[config.mk]
export PLATFORM = asap7
export DESIGN_NAME = fetch_ctrl
export DESIGN_NICKNAME = d
export VERILOG_FILES = /design/src/rtl/fetch_ctrl.sv
export SDC_FILE = /design/constraint.sdc
export NUM_CORES = 1
export LEC_CHECK = 0
export BUFFER_PORTS_ARGS = -buffer_cell BUFx2_ASAP7_75t_R
export CAP_MARGIN = 10
export CORE_MARGIN = 1.2
export CORE_UTILIZATION = 40
export CORNER = TC
export DETAILED_ROUTE_END_ITERATION = 10
export GPL_ROUTABILITY_DRIVEN = 0
export PLACE_DENSITY = 0.73
export REMOVE_ABC_BUFFERS = 1
export SLEW_MARGIN = 40
export SYNTH_ARGS = -nofsm -noshare
export SYNTH_HDL_FRONTEND = slang
export SYNTH_SLANG_ARGS = --single-unit
[constraint.sdc]
# times in ps, capacitances in fF
create_clock -name clk -period 605 [get_ports clk]
set_input_delay 60.5 -clock clk [delete_from_list [all_inputs] [get_ports clk]]
set_output_delay 60.5 -clock clk [all_outputs]
set_load 2 [all_outputs]
[src/rtl/fetch_ctrl.sv]
// rtl/fetch_ctrl.sv - front-end fetch sequencer between the I-cache and the fetch queue
module fetch_ctrl #(
    parameter logic [31:0] RESET_PC = 32'h0000_0000,
    parameter int          QDEPTH   = 8,
    parameter int          MAX_OUT  = 2
) (
    input  logic        clk,
    input  logic        rst_n,
    input  logic        fetch_en,
    input  logic        redirect_valid,
    input  logic [31:0] redirect_pc,
    output logic        icache_req_valid,
    input  logic        icache_req_ready,
    output logic [31:0] icache_req_addr,
    input  logic        icache_resp_valid,
    input  logic [31:0] icache_resp_instr,
    output logic        fq_push_en,
    output logic [31:0] fq_instr,
    output logic [31:0] fq_pc,
    input  logic        fq_pop_en,
    input  logic        fq_empty,
    output logic        fq_flush
);

    localparam int OCC_W = $clog2(QDEPTH + 1);
    localparam int OUT_W = $clog2(MAX_OUT + 1);
    localparam int SUM_W = $clog2(QDEPTH + MAX_OUT + 1);
    localparam int PTR_W = (MAX_OUT > 1) ? $clog2(MAX_OUT) : 1;

    localparam logic [SUM_W-1:0] QDEPTH_S  = SUM_W'(QDEPTH);
    localparam logic [OUT_W-1:0] MAX_OUT_O = OUT_W'(MAX_OUT);
    localparam logic [PTR_W-1:0] LAST_PTR  = PTR_W'(MAX_OUT - 1);

    typedef enum logic [1:0] {
        S_IDLE     = 2'd0,
        S_FETCH    = 2'd1,
        S_REDIRECT = 2'd2
    } state_t;

    state_t state;
    state_t state_nxt;

    logic [31:0]      req_pc;
    logic [OCC_W-1:0] occ;
    logic [OUT_W-1:0] outstanding;
    logic [OUT_W-1:0] drop_cnt;
    logic [OUT_W-1:0] live;
    logic [OUT_W-1:0] out_nxt;
    logic [31:0]      pend_pc [MAX_OUT];
    logic [PTR_W-1:0] wr_ptr;
    logic [PTR_W-1:0] rd_ptr;

    logic credit_ok;
    logic req_fire;
    logic resp_fire;
    logic resp_drop;
    logic push;
    logic pop_ok;

    // State register.
    always_ff @(posedge clk or negedge rst_n) begin
        if (!rst_n) begin
            state <= S_IDLE;
        end else begin
            state <= state_nxt;
        end
    end

    // Next state: a redirect always wins; otherwise fetch_en alone picks FETCH or IDLE.
    always_comb begin
        state_nxt = state;
        if (redirect_valid) begin
            state_nxt = S_REDIRECT;
        end else begin
            case (state)
                S_IDLE:     state_nxt = fetch_en ? S_FETCH : S_IDLE;
                S_FETCH:    state_nxt = fetch_en ? S_FETCH : S_IDLE;
                S_REDIRECT: state_nxt = fetch_en ? S_FETCH : S_IDLE;
                default:    state_nxt = S_IDLE;
            endcase
        end
    end

    // Outputs: request gating by credit and outstanding limit, push straight from the response.
    always_comb begin
        icache_req_valid = (state == S_FETCH) && credit_ok
                           && (outstanding < MAX_OUT_O) && !redirect_valid;
        icache_req_addr  = req_pc;
        fq_push_en       = push;
        fq_instr         = icache_resp_instr;
        fq_pc            = pend_pc[rd_ptr];
        fq_flush         = (state == S_REDIRECT);
    end

    // Credit and handshake decode. Stale responses still in flight do not consume queue credit.
    always_comb begin
        live      = outstanding - drop_cnt;
        credit_ok = (SUM_W'(occ) + SUM_W'(live)) < QDEPTH_S;
        req_fire  = icache_req_valid && icache_req_ready;
        resp_fire = icache_resp_valid && (outstanding != '0);
        resp_drop = resp_fire && (drop_cnt != '0);
        push      = resp_fire && (drop_cnt == '0);
        pop_ok    = fq_pop_en && !fq_empty && (state != S_REDIRECT) && (occ != '0);
        out_nxt   = outstanding + OUT_W'(req_fire) - OUT_W'(resp_fire);
    end

    // Fetch PC: advance on each accepted request, jump to the aligned target on redirect.
    always_ff @(posedge clk or negedge rst_n) begin
        if (!rst_n) begin
            req_pc <= RESET_PC;
        end else if (redirect_valid) begin
            req_pc <= {redirect_pc[31:2], 2'b00};
        end else if (req_fire) begin
            req_pc <= req_pc + 32'd4;
        end
    end

    // Pending-PC FIFO: one entry per outstanding request, popped by every response (kept or dropped).
    always_ff @(posedge clk or negedge rst_n) begin
        if (!rst_n) begin
            wr_ptr <= '0;
            rd_ptr <= '0;
            for (int i = 0; i < MAX_OUT; i++) begin
                pend_pc[i] <= '0;
            end
        end else begin
            if (req_fire) begin
                pend_pc[wr_ptr] <= req_pc;
                wr_ptr          <= (wr_ptr == LAST_PTR) ? '0 : wr_ptr + PTR_W'(1);
            end
            if (resp_fire) begin
                rd_ptr <= (rd_ptr == LAST_PTR) ? '0 : rd_ptr + PTR_W'(1);
            end
        end
    end

    // Outstanding and drop counters; a redirect marks everything still in flight as stale.
    always_ff @(posedge clk or negedge rst_n) begin
        if (!rst_n) begin
            outstanding <= '0;
            drop_cnt    <= '0;
        end else begin
            outstanding <= out_nxt;
            if (redirect_valid) begin
                drop_cnt <= out_nxt;
            end else if (resp_drop) begin
                drop_cnt <= drop_cnt - OUT_W'(1);
            end
        end
    end

    // Fetch-queue occupancy mirror; cleared on redirect together with the queue flush.
    always_ff @(posedge clk or negedge rst_n) begin
        if (!rst_n) begin
            occ <= '0;
        end else if (redirect_valid) begin
            occ <= '0;
        end else if (push && !pop_ok) begin
            occ <= occ + OCC_W'(1);
        end else if (!push && pop_ok) begin
            occ <= occ - OCC_W'(1);
        end
    end

    // A response with nothing outstanding breaks the in-order pairing with pending PCs.
    a_resp_has_req: assert property (@(posedge clk) disable iff (!rst_n)
        icache_resp_valid |-> (outstanding != '0));

    // Requests are only issued against free queue credit, so the queue can never overflow.
    a_credit: assert property (@(posedge clk) disable iff (!rst_n)
        (SUM_W'(occ) + SUM_W'(live)) <= QDEPTH_S);

endmodule
==> results of run 1 <==
kinds of logic (layout without fill, tap and decap cells):
family	after synthesis	after routing	share of synthesized area (%)
compound gates	216	216	27.0
xor+xnor	8	8	1.48
fa+ha+maj	2	2	0.471
buf+inv	164	214	11.3
flops	102	102	44.6
other cells	2	106	0.101
simple gates	144	144	15.0
critical path, delay by kind of cell (launching register included):
family                    cells  cell delay [ps]
AOI/OAI and AO/OA             3               90
and+or+nand+nor               3              139
DFF                           1               82
xor gates and xnor gates      1               48
buffers and inverters         1               56
power by group through the flow:
stage / Sequential [mW] / Clock [mW] / Combinational (mW)
final: 0.356 / 0.123 / 0.372
after global routing: 0.362 / 0.131 / 0.393
after CTS: 0.356 / 0.124 / 0.363
after detailed placement: 0.363 / 0 / 0.362
after global placement: 0.367 / 0 / 0.348
after floorplan: 0.382 / 0 / 0.242
registers in the layout, indices dropped and copies added, names as in the netlist:
signal and cells:
outstanding 2, occ 4, wr_ptr 1, rd_ptr 1, drop_cnt 2, icache_req_addr 30
pend_pc 60, state 2
through the flow:
step | std cells | util (%)
2_1_floorplan | 656 | -
3_3_place_gp | 873 | 46.0
3_5_place_dp | 877 | 46.4
4_1_cts | 894 | 47.4
5_1_grt | 898 | 47.8
6_report | 898 | 47.8
per-layer routing:
| layer | vias to the layer above | GRT usage, % |
|---|---|---|
| M1 | 2307 | - |
| M2 | 3493 | 19.0 |
| M3 | 384 | 14.5 |
| M4 | 109 | 2.73 |
| M5 | 36 | 2.51 |
| M6 | 4 | 1.40 |
| M7 | - | 0 |
layout make-up:
type,count,area share [%]
clock buffer,13,1.67
timing repair buffer,120,10.2
sequential,102,38.6
inverter,78,3.41
tap,106,3.08
tie,106,4.63
clock inverter,3,0.276
multi-input combinational,370,38.1
how the worst max path moves through the flow:
stage / startpoint / endpoint / slack (ps) / depth (start not counted)
3_5_place_dp: outstanding[1] / icache_req_addr[19] / 168 / 8
6_report: outstanding[1] / icache_req_addr[19] / 159 / 8
2_1_floorplan: outstanding[1] / pend_pc[34] / -32 / 7
5_1_grt: outstanding[1] / icache_req_addr[19] / 145 / 8
4_1_cts: outstanding[1] / icache_req_addr[19] / 164 / 8
3_3_place_gp: outstanding[1] / icache_req_addr[19] / 170 / 8
cell usage after synthesis, drive strengths merged (7+ instances only):
master	n	area, um2
AND2	9	0.787
NAND2	39	3.41
XNOR2	7	1.12
BUF	86	6.37
OR3	13	1.15
OR4	8	0.831
AO21	47	4.13
OR2	8	0.700
NOR2	19	1.66
AND3	39	3.41
DFFASRHQN	102	38.7
INV	78	3.41
AO32	22	2.57
OA21	65	6.63
AOI21	63	7.35
timing repair:
item                       4_1_cts  5_1_grt
setup endpoints to repair        0        0
hold endpoints to repair        11        0
hold buffers                     1        0
==> impl_metrics.yaml, run 1 <==
sta:
  report.final.slew_viol_count: 0
  setup_violations: 0
  skew_ps: 5.11
  tightest_slew_ps: 141
  fin_ws_ps: 159
  finalSetupTns_ps: 0
  finalCriticalPeriod_ps: 446
  slew_headroom_pct: 56.0
  hold_slack_ps: 4.68
  fin_crit_sh_pct: 73.7
  hold_viol: 0
  rsz0062_at_grt: "no"
  fmax_mhz: 2240
pwr:
  seqPwrFrac_pct: 41.8
  swShare_pct: 37.1
  p_total_uw: 851
  ir_drop_mv: 2.22
  p_sw_uw: 316
  power_frac_comb_pct: 43.8
  internal_power_uw: 535
  p_leak_nw: 70.3
  power_per_cell_area_nw_per_um2: 8490
  power_frac_clock_pct: 14.4
clock_network:
  cts_resized: 0
  insertion_delay_ps: 67
  cts.htree.levels: 3
  clock_sinks: 102
  clockRootBuffer: "BUFx4"
  cts_buffer_depth: 2
  cts_tree: "built"
  postCtsSetupRepairBufs: 0
  cts_buffers: 9
  clk_pin_slew_ps: 30
finish:
  design_area_um2: 100
  fillCellCount: 1133
  layout-drive-gt1-share_pct: 30.1
  syn_to_final_growth_pct: 15.6
  seq_area_um2: 38.7
  mostFrequentLayoutCells: "DFFASRHQNx1, TIEHIx1, BUFx2, INVx1, OA21x2"
  insertedDiodeCount: 0
  nNetsFinal: 861
  multiInputGateArea_um2: 38.2
logic_synthesis:
  ys_seq_area_share_pct: 44.6
  syn_area_um2: 86.7
  synth-seq-cells: 102
  postSynthCellCount: 638
  synth_cell_types: 37
  synth_warnings: 1
  ys.flop_type: "DFFASRHQNx1"
  synthArstFlopShare_pct: 100
  synth_area_per_cell_um2: 0.136
worst_setup_path:
  worst_r2r_path_depth: 8
  crit_slowest_cell: "DFFASRHQNx1"
  start_kind: "flop"
  r2r_slack_ps: 159
  r2r_start: "outstanding[1]"
  end_kind: "flop"
  cp_cell_sequence: "XNOR2x2 > OR3x1 > AO21x1 > AO21x1 > NAND2x1 > BUFx6f > AND4x1 > AO221x1"
  critPathKind: "flop to flop"
  path_common_cell: "AO21x1"
  max_stage_delay_ps: 82
  critical_path.max_fanout: 49
  arrival_ps: 494
  cp.required_ps: 654
  r2r-end: "icache_req_addr[19]"
place:
  dp_slack_ps: 168
  placed_cell_area_um2: 97.2
  hpwl_um: 1390
  io_buffers: 100
floorplanning:
  die_area_um2: 293
  die_h_um: 17.1
  start_util_pct: 41.4
  core_um2: 209
  ioPinCount: 171
  die_x_um: 17.1
  fp-row-count: 53
outcome:
  status: "completed"
routing:
  viasPerCell: 7.05
  routed-wl-m3_um: 894
  ant_nets: 0
  num_vias: 6333
  wl_um: 1960
  drt_iter0_markers: 177
  wire_per_inst_um: 2.18
  wl_m4_um: 201
  wl_m2_um: 737
  drt_first_pass_iters: 4
  drc_errors: 0
global_route:
  grt_max_degree: 57
  grt_overflow_total: 0
  grt_pass1_wl_um: 3030
  track_usage_pct: 8.01
  grt_pass1_vias: 5684
worst_hold_path:
  hp-class: "input port to async pin"
run:
  cap_viol_max_count: 0
(Power assumes the default switching activity.)
==> inputs of run 2 (changes only) <==
- clock period: 605 -> 415 ps (I/O delays scaled with it)
==> impl_metrics.yaml, run 2 (synthesis results as in run 1) <==
routing:
  drt_first_pass_iters: 4
  drc_errors: 0
  ant_nets: 0
  drt_iter0_markers: 177
  wl_um: 1970
  num_vias: 6375
  viasPerCell: 6.97
  wire_per_inst_um: 2.15
run:
  cap_viol_max_count: 0
finish:
  layout-drive-gt1-share_pct: 31.5
  fillCellCount: 1133
  top_register: "pend_pc"
  multiInputGateArea_um2: 38.2
  syn_to_final_growth_pct: 16.1
  largest_register_ffs: 60
  insertedDiodeCount: 0
  mostFrequentLayoutCells: "BUFx2, DFFASRHQNx1, TIEHIx1, INVx1, OA21x2"
  layout_commonest_cell: "BUFx2"
  layout.cells.non_filler: 915
  seq_area_um2: 38.7
  nNetsFinal: 880
pwr:
  power_per_cell_area_nw_per_um2: 12100
  ir_drop_mv: 4.03
  p_leak_nw: 70.9
sta:
  skew_ps: 6.14
  rsz0062_at_grt: "no"
  tightest_slew_ps: 163
  slew_headroom_pct: 49.2
  report.final.slew_viol_count: 0
  fin_crit_sh_pct: 94.0
  finalCriticalPeriod_ps: 390
  setup_violations: 0
  hold_viol: 0
  fmax_mhz: 2560
  finalSetupTns_ps: 0
worst_setup_path:
  cp_cell_sequence: "XNOR2x2 > OR3x1 > AO21x1 > NAND3x1 > NAND2x1 > BUFx6f > OA211x2 > AO221x2"
  crit_slowest_cell: "DFFASRHQNx1"
  critPathKind: "flop to flop"
  critPathBufInv: 1
  max_stage_delay_ps: 81
  cp.depth: 8
  critical_path.max_fanout: 39
  end_kind: "flop"
  path_delay_family: "compound AO/OA/AOI/OAI gates"
  arrival_ps: 450
  worst_r2r_path_depth: 8
  r2r-end: "icache_req_addr[24]"
  r2r_start: "outstanding[1]"
  start_kind: "flop"
  cp.required_ps: 475
  r2r_slack_ps: 25
place:
  post-place-cells: 893
  io_buffers: 100
  hpwl_um: 1390
clock_network:
  insertion_delay_ps: 67
  cts_buffers: 9
  clk_pin_slew_ps: 28
  clock_sinks: 102
  cts.htree.levels: 3
  clockRootBuffer: "BUFx4"
  cts_tree: "built"
  cts_buffer_depth: 2
global_route:
  grt_max_degree: 64
  grt_overflow_total: 0
  grt_pass1_vias: 5830
  grt_pass1_wl_um: 3040
  track_usage_pct: 8.01
floorplanning:
  fp-row-count: 53
  ioPinCount: 171
  die_area_um2: 293
  die_h_um: 17.1
  core_um2: 209
  start_util_pct: 41.4
  die_x_um: 17.1
worst_hold_path:
  hold_depth: 3
  hp-start: "redirect_pc[18]"
  hp-class: "input port to flop"
  hold_path_end: "icache_req_addr[18]"
outcome:
  status: "completed"
==> run 2: changes by cell type in the layout (fill, tap and decap cells not counted), sizes merged <==
cell / before / now
BUF: 133 / 153
INV: 81 / 78
==> run 2: layout make-up <==
| cell class | instances | share of cell area (%) |
|---|---|---|
| Inverter | 78 | 3.39 |
| Clock buffer | 14 | 1.71 |
| Tap cell | 106 | 3.07 |
| Tie cell | 106 | 4.60 |
| Timing Repair Buffer | 139 | 10.9 |
| Multi-Input combinational cell | 370 | 37.9 |
| Sequential cell | 102 | 38.4 |
==> run 2: what timing repair did <==
action,in CTS,in global routing
resized for setup,0,0
hold buffers,6,2
hold endpoints to repair,44,2
setup buffers,0,0
==> run 2: through the flow <==
stage | util [%] | setup slack [ps] | hold WS [ps] | power (mW) | instance area, um2
2_1_floorplan | - | -222 | 20.3 | 0.911 | 84.9
3_3_place_gp | 47.0 | 35.9 | 58.0 | 1.06 | 98.4
3_5_place_dp | 47.0 | 30.1 | 59.0 | 1.06 | 98.4
4_1_cts | 48.0 | 28.9 | 1.94 | 1.22 | 101
5_1_grt | 48.1 | 8.33 | 0.0325 | 1.26 | 101
6_report | 48.1 | 24.8 | 4.22 | 1.22 | 101
==> run 2: routing by layer <==
layer	vias up	wire length (um)	global-route usage [%]
M1	2343	-	-
M2	3510	744	18.6
M3	372	900	14.8
M4	110	195	2.64
M5	36	92	2.57
M6	4	35	1.40
M7	-	0	0
==> run 2: worst max-delay path by stage <==
| stage | start | endpoint | slack [ps] |
|---|---|---|---|
| after floorplan | outstanding[1] | pend_pc[34] | -222 |
| after global placement | icache_req_addr[6] | icache_req_addr[24] | 36 |
| after detailed placement | outstanding[1] | icache_req_addr[10] | 30 |
| after CTS | outstanding[1] | icache_req_addr[10] | 29 |
| after global routing | outstanding[1] | icache_req_addr[24] | 8 |
| final | outstanding[1] | icache_req_addr[24] | 25 |
==> run 2: power breakdown <==
part / internal [mW] / leakage [nW] / switching (mW)
Sequential: 0.420 / 19.0 / 0.0906
Clock: 0.0758 / 2.17 / 0.0919
Combinational: 0.269 / 49.7 / 0.269
Total: 0.765 / 70.9 / 0.452
==> run 2: worst register-to-register path: stages, from the launching register on <==
cell and delay, ps:
DFFASRHQNx1 81, XNOR2x2 48, OR3x1 30, AO21x1 33
NAND3x1 28, NAND2x1 25, BUFx6f 35, OA211x2 68
AO221x2 36
==> inputs of run 3 (changes only) <==
- ABC_AREA: not set -> 1
- PLACE_DENSITY: 0.73 -> 0.75
- clock period: 415 -> 320 ps (I/O delays scaled with it)
==> impl_metrics.yaml, run 3 <==
finish:
  insertedDiodeCount: 0
  layout.cells.non_filler: 1005
  design_area_um2: 114
  syn_to_final_growth_pct: 29.9
  fin_util_pct: 52.9
  nNetsFinal: 968
  largest_register_ffs: 60
  layout_commonest_cell: "BUFx2"
  layout-drive-gt1-share_pct: 46.9
  top_register: "pend_pc"
  mostFrequentLayoutCells: "BUFx2, DFFASRHQNx1, TIEHIx1, INVx1, NAND2x1"
outcome:
  violations: "negative setup slack"
  status: "complete, but fails checks"
pwr:
  power_per_cell_area_nw_per_um2: 13200
  ir_drop_mv: 4.59
  p_leak_nw: 94.0
  p_total_mw: 1.50
place:
  dp_slack_ps: -41.6
  placed_cell_area_um2: 103
  io_buffers: 100
  hpwl_um: 1500
  post-place-cells: 935
run:
  cap_viol_max_count: 0
floorplanning:
  die_h_um: 17.2
  ioPinCount: 171
  die_area_um2: 296
  die_x_um: 17.2
  core_um2: 215
  start_util_pct: 40.8
  fp-row-count: 54
sta:
  rsz0062_at_grt: "yes"
  tightest_slew_ps: 156
  hold_slack_ps: 4.05
  hold_viol: 0
  setup_violations: 97
  finalCriticalPeriod_ps: 369
  fin_ws_ps: -48.9
  fin_crit_sh_pct: 115
  finalSetupTns_ps: -3701
  skew_ps: 5.81
  report.final.slew_viol_count: 0
  slew_headroom_pct: 51.2
  fmax_mhz: 2710
worst_setup_path:
  critical_path.max_fanout: 6
  critPathBufInv: 4
  path_common_cell: "AOI21x1"
  start_kind: "flop"
  max_stage_delay_ps: 85
  end_kind: "flop"
  crit_slowest_cell: "DFFASRHQNx1"
  cp_cell_sequence: "XOR2x1 > NAND2x1 > AOI21x1 > INVx1 > OAI21x1 > AOI21x1 > BUFx6f > NAND2x2 > BUFx3 > OR2x6 > BUFx12f > NOR2x2 > AO21x2"
  path_delay_family: "buffers and inverters"
  cp.required_ps: 370
  critPathKind: "flop to flop"
  arrival_ps: 419
clock_network:
  clock_sinks: 102
  cts_buffers: 9
  cts.htree.levels: 3
  clk_pin_slew_ps: 27
  insertion_delay_ps: 68
  clockRootBuffer: "BUFx4"
  cts_tree: "built"
  cts_buffer_depth: 2
logic_synthesis:
  postSynthCellCount: 626
  ys_seq_area_share_pct: 44.1
  synth-seq-cells: 102
  ys.flop_type: "DFFASRHQNx1"
  synth_area_per_cell_um2: 0.140
  synth_largest_area_cell: "DFFASRHQNx1"
  synth.cells.most_frequent: "DFFASRHQNx1, INVx1, NAND2x1"
  synth_warnings: 1
  syn_area_um2: 87.6
  synth_cell_types: 36
  synth_top_area_share_pct: 44.1
  yosysMostFrequentCell: "DFFASRHQNx1"
  ys_top_cells_by_area: "DFFASRHQNx1, OA21x2, NAND2x1, NOR2x1, XOR2x2"
  synthArstFlopShare_pct: 100
routing:
  drt_first_pass_iters: 4
  drt_iter0_markers: 133
  wl_um: 2070
  wire_per_inst_um: 2.06
  viasPerCell: 6.46
  drc_errors: 0
  ant_nets: 0
  num_vias: 6488
worst_hold_path:
  hp-class: "input port to flop"
global_route:
  track_usage_pct: 8.47
  grt_pass1_vias: 6131
  grt_pass1_wl_um: 3210
  grt_overflow_total: 0
  grt_max_degree: 46
-- run 3: worst paths after layout --
kind | cells past startpoint | startpoint | slack (ps) | to
min in group asynchronous | 3 | rst_n | 8 | drop_cnt[0]
max in group asynchronous | 4 | rst_n | 197 | pend_pc[44]
min | 3 | redirect_pc[13] | 4 | icache_req_addr[13]
max | 13 | outstanding[0] | -49 | pend_pc[26]
min reg2reg | 2 | pend_pc[45] | 70 | pend_pc[45]
max reg2reg | 13 | outstanding[0] | -49 | pend_pc[26]
-- run 3: kinds of logic (layout without fill, tap and decap cells) --
| kind of cell | after synthesis | in the layout | synth area share, % |
|---|---|---|---|
| AOI/OAI and AO/OA | 154 | 154 | 19.5 |
| xor gates and xnor gates | 31 | 31 | 5.69 |
| adders and majority gates | 2 | 2 | 0.466 |
| buffers and inverters | 149 | 315 | 10.6 |
| DFF | 102 | 102 | 44.1 |
| other | 2 | 106 | 0.0998 |
| and+or+nand+nor | 186 | 187 | 19.5 |
-- run 3: power breakdown --
| part | leakage, nW | total, mW | internal, mW | switching (mW) |
|---|---|---|---|---|
| clock | 1.76 | 0.197 | 0.0792 | 0.118 |
| combinational | 74.2 | 0.761 | 0.407 | 0.354 |
| sequential | 18.0 | 0.542 | 0.470 | 0.0716 |
| total | 94.0 | 1.50 | 0.956 | 0.544 |
-- run 3: repair_timing --
action                                 in CTS  in global routing
setup buffers                               5                  5
cloned                                      7                  3
hold buffers                               23                 13
gates resized for setup                    53                 30
pin swaps                                   4                 24
endpoints found under the hold margin      59                 13
setup endpoints to repair                  97                 98
-- run 3: tightest hold or removal path, stage by stage --
cell     delay (ps)
BUFx2            16
AND2x2           18
AO221x1          21
-- run 3: routing by layer --
| layer | vias to the layer above | routed length (um) | global-route usage, % |
|---|---|---|---|
| M2 | 3565 | 772 | 19.3 |
| M1 | 2408 | - | - |
| M3 | 371 | 976 | 16.4 |
| M5 | 38 | 68 | 1.52 |
| M4 | 96 | 212 | 3.24 |
| M7 | - | 0 | 0 |
| M6 | 10 | 42 | 1.61 |
-- run 3: final cells by class --
class / instances / area, um2
repair buffers: 219 / 20.7
multi-input cells: 374 / 41.4
clock buffers: 13 / 1.41
clock inverters: 1 / 0.0729
inverters: 82 / 3.73
flip-flops and latches: 102 / 38.7
well taps: 108 / 3.15
tie cells: 106 / 4.64
fillers: 1094 / 101
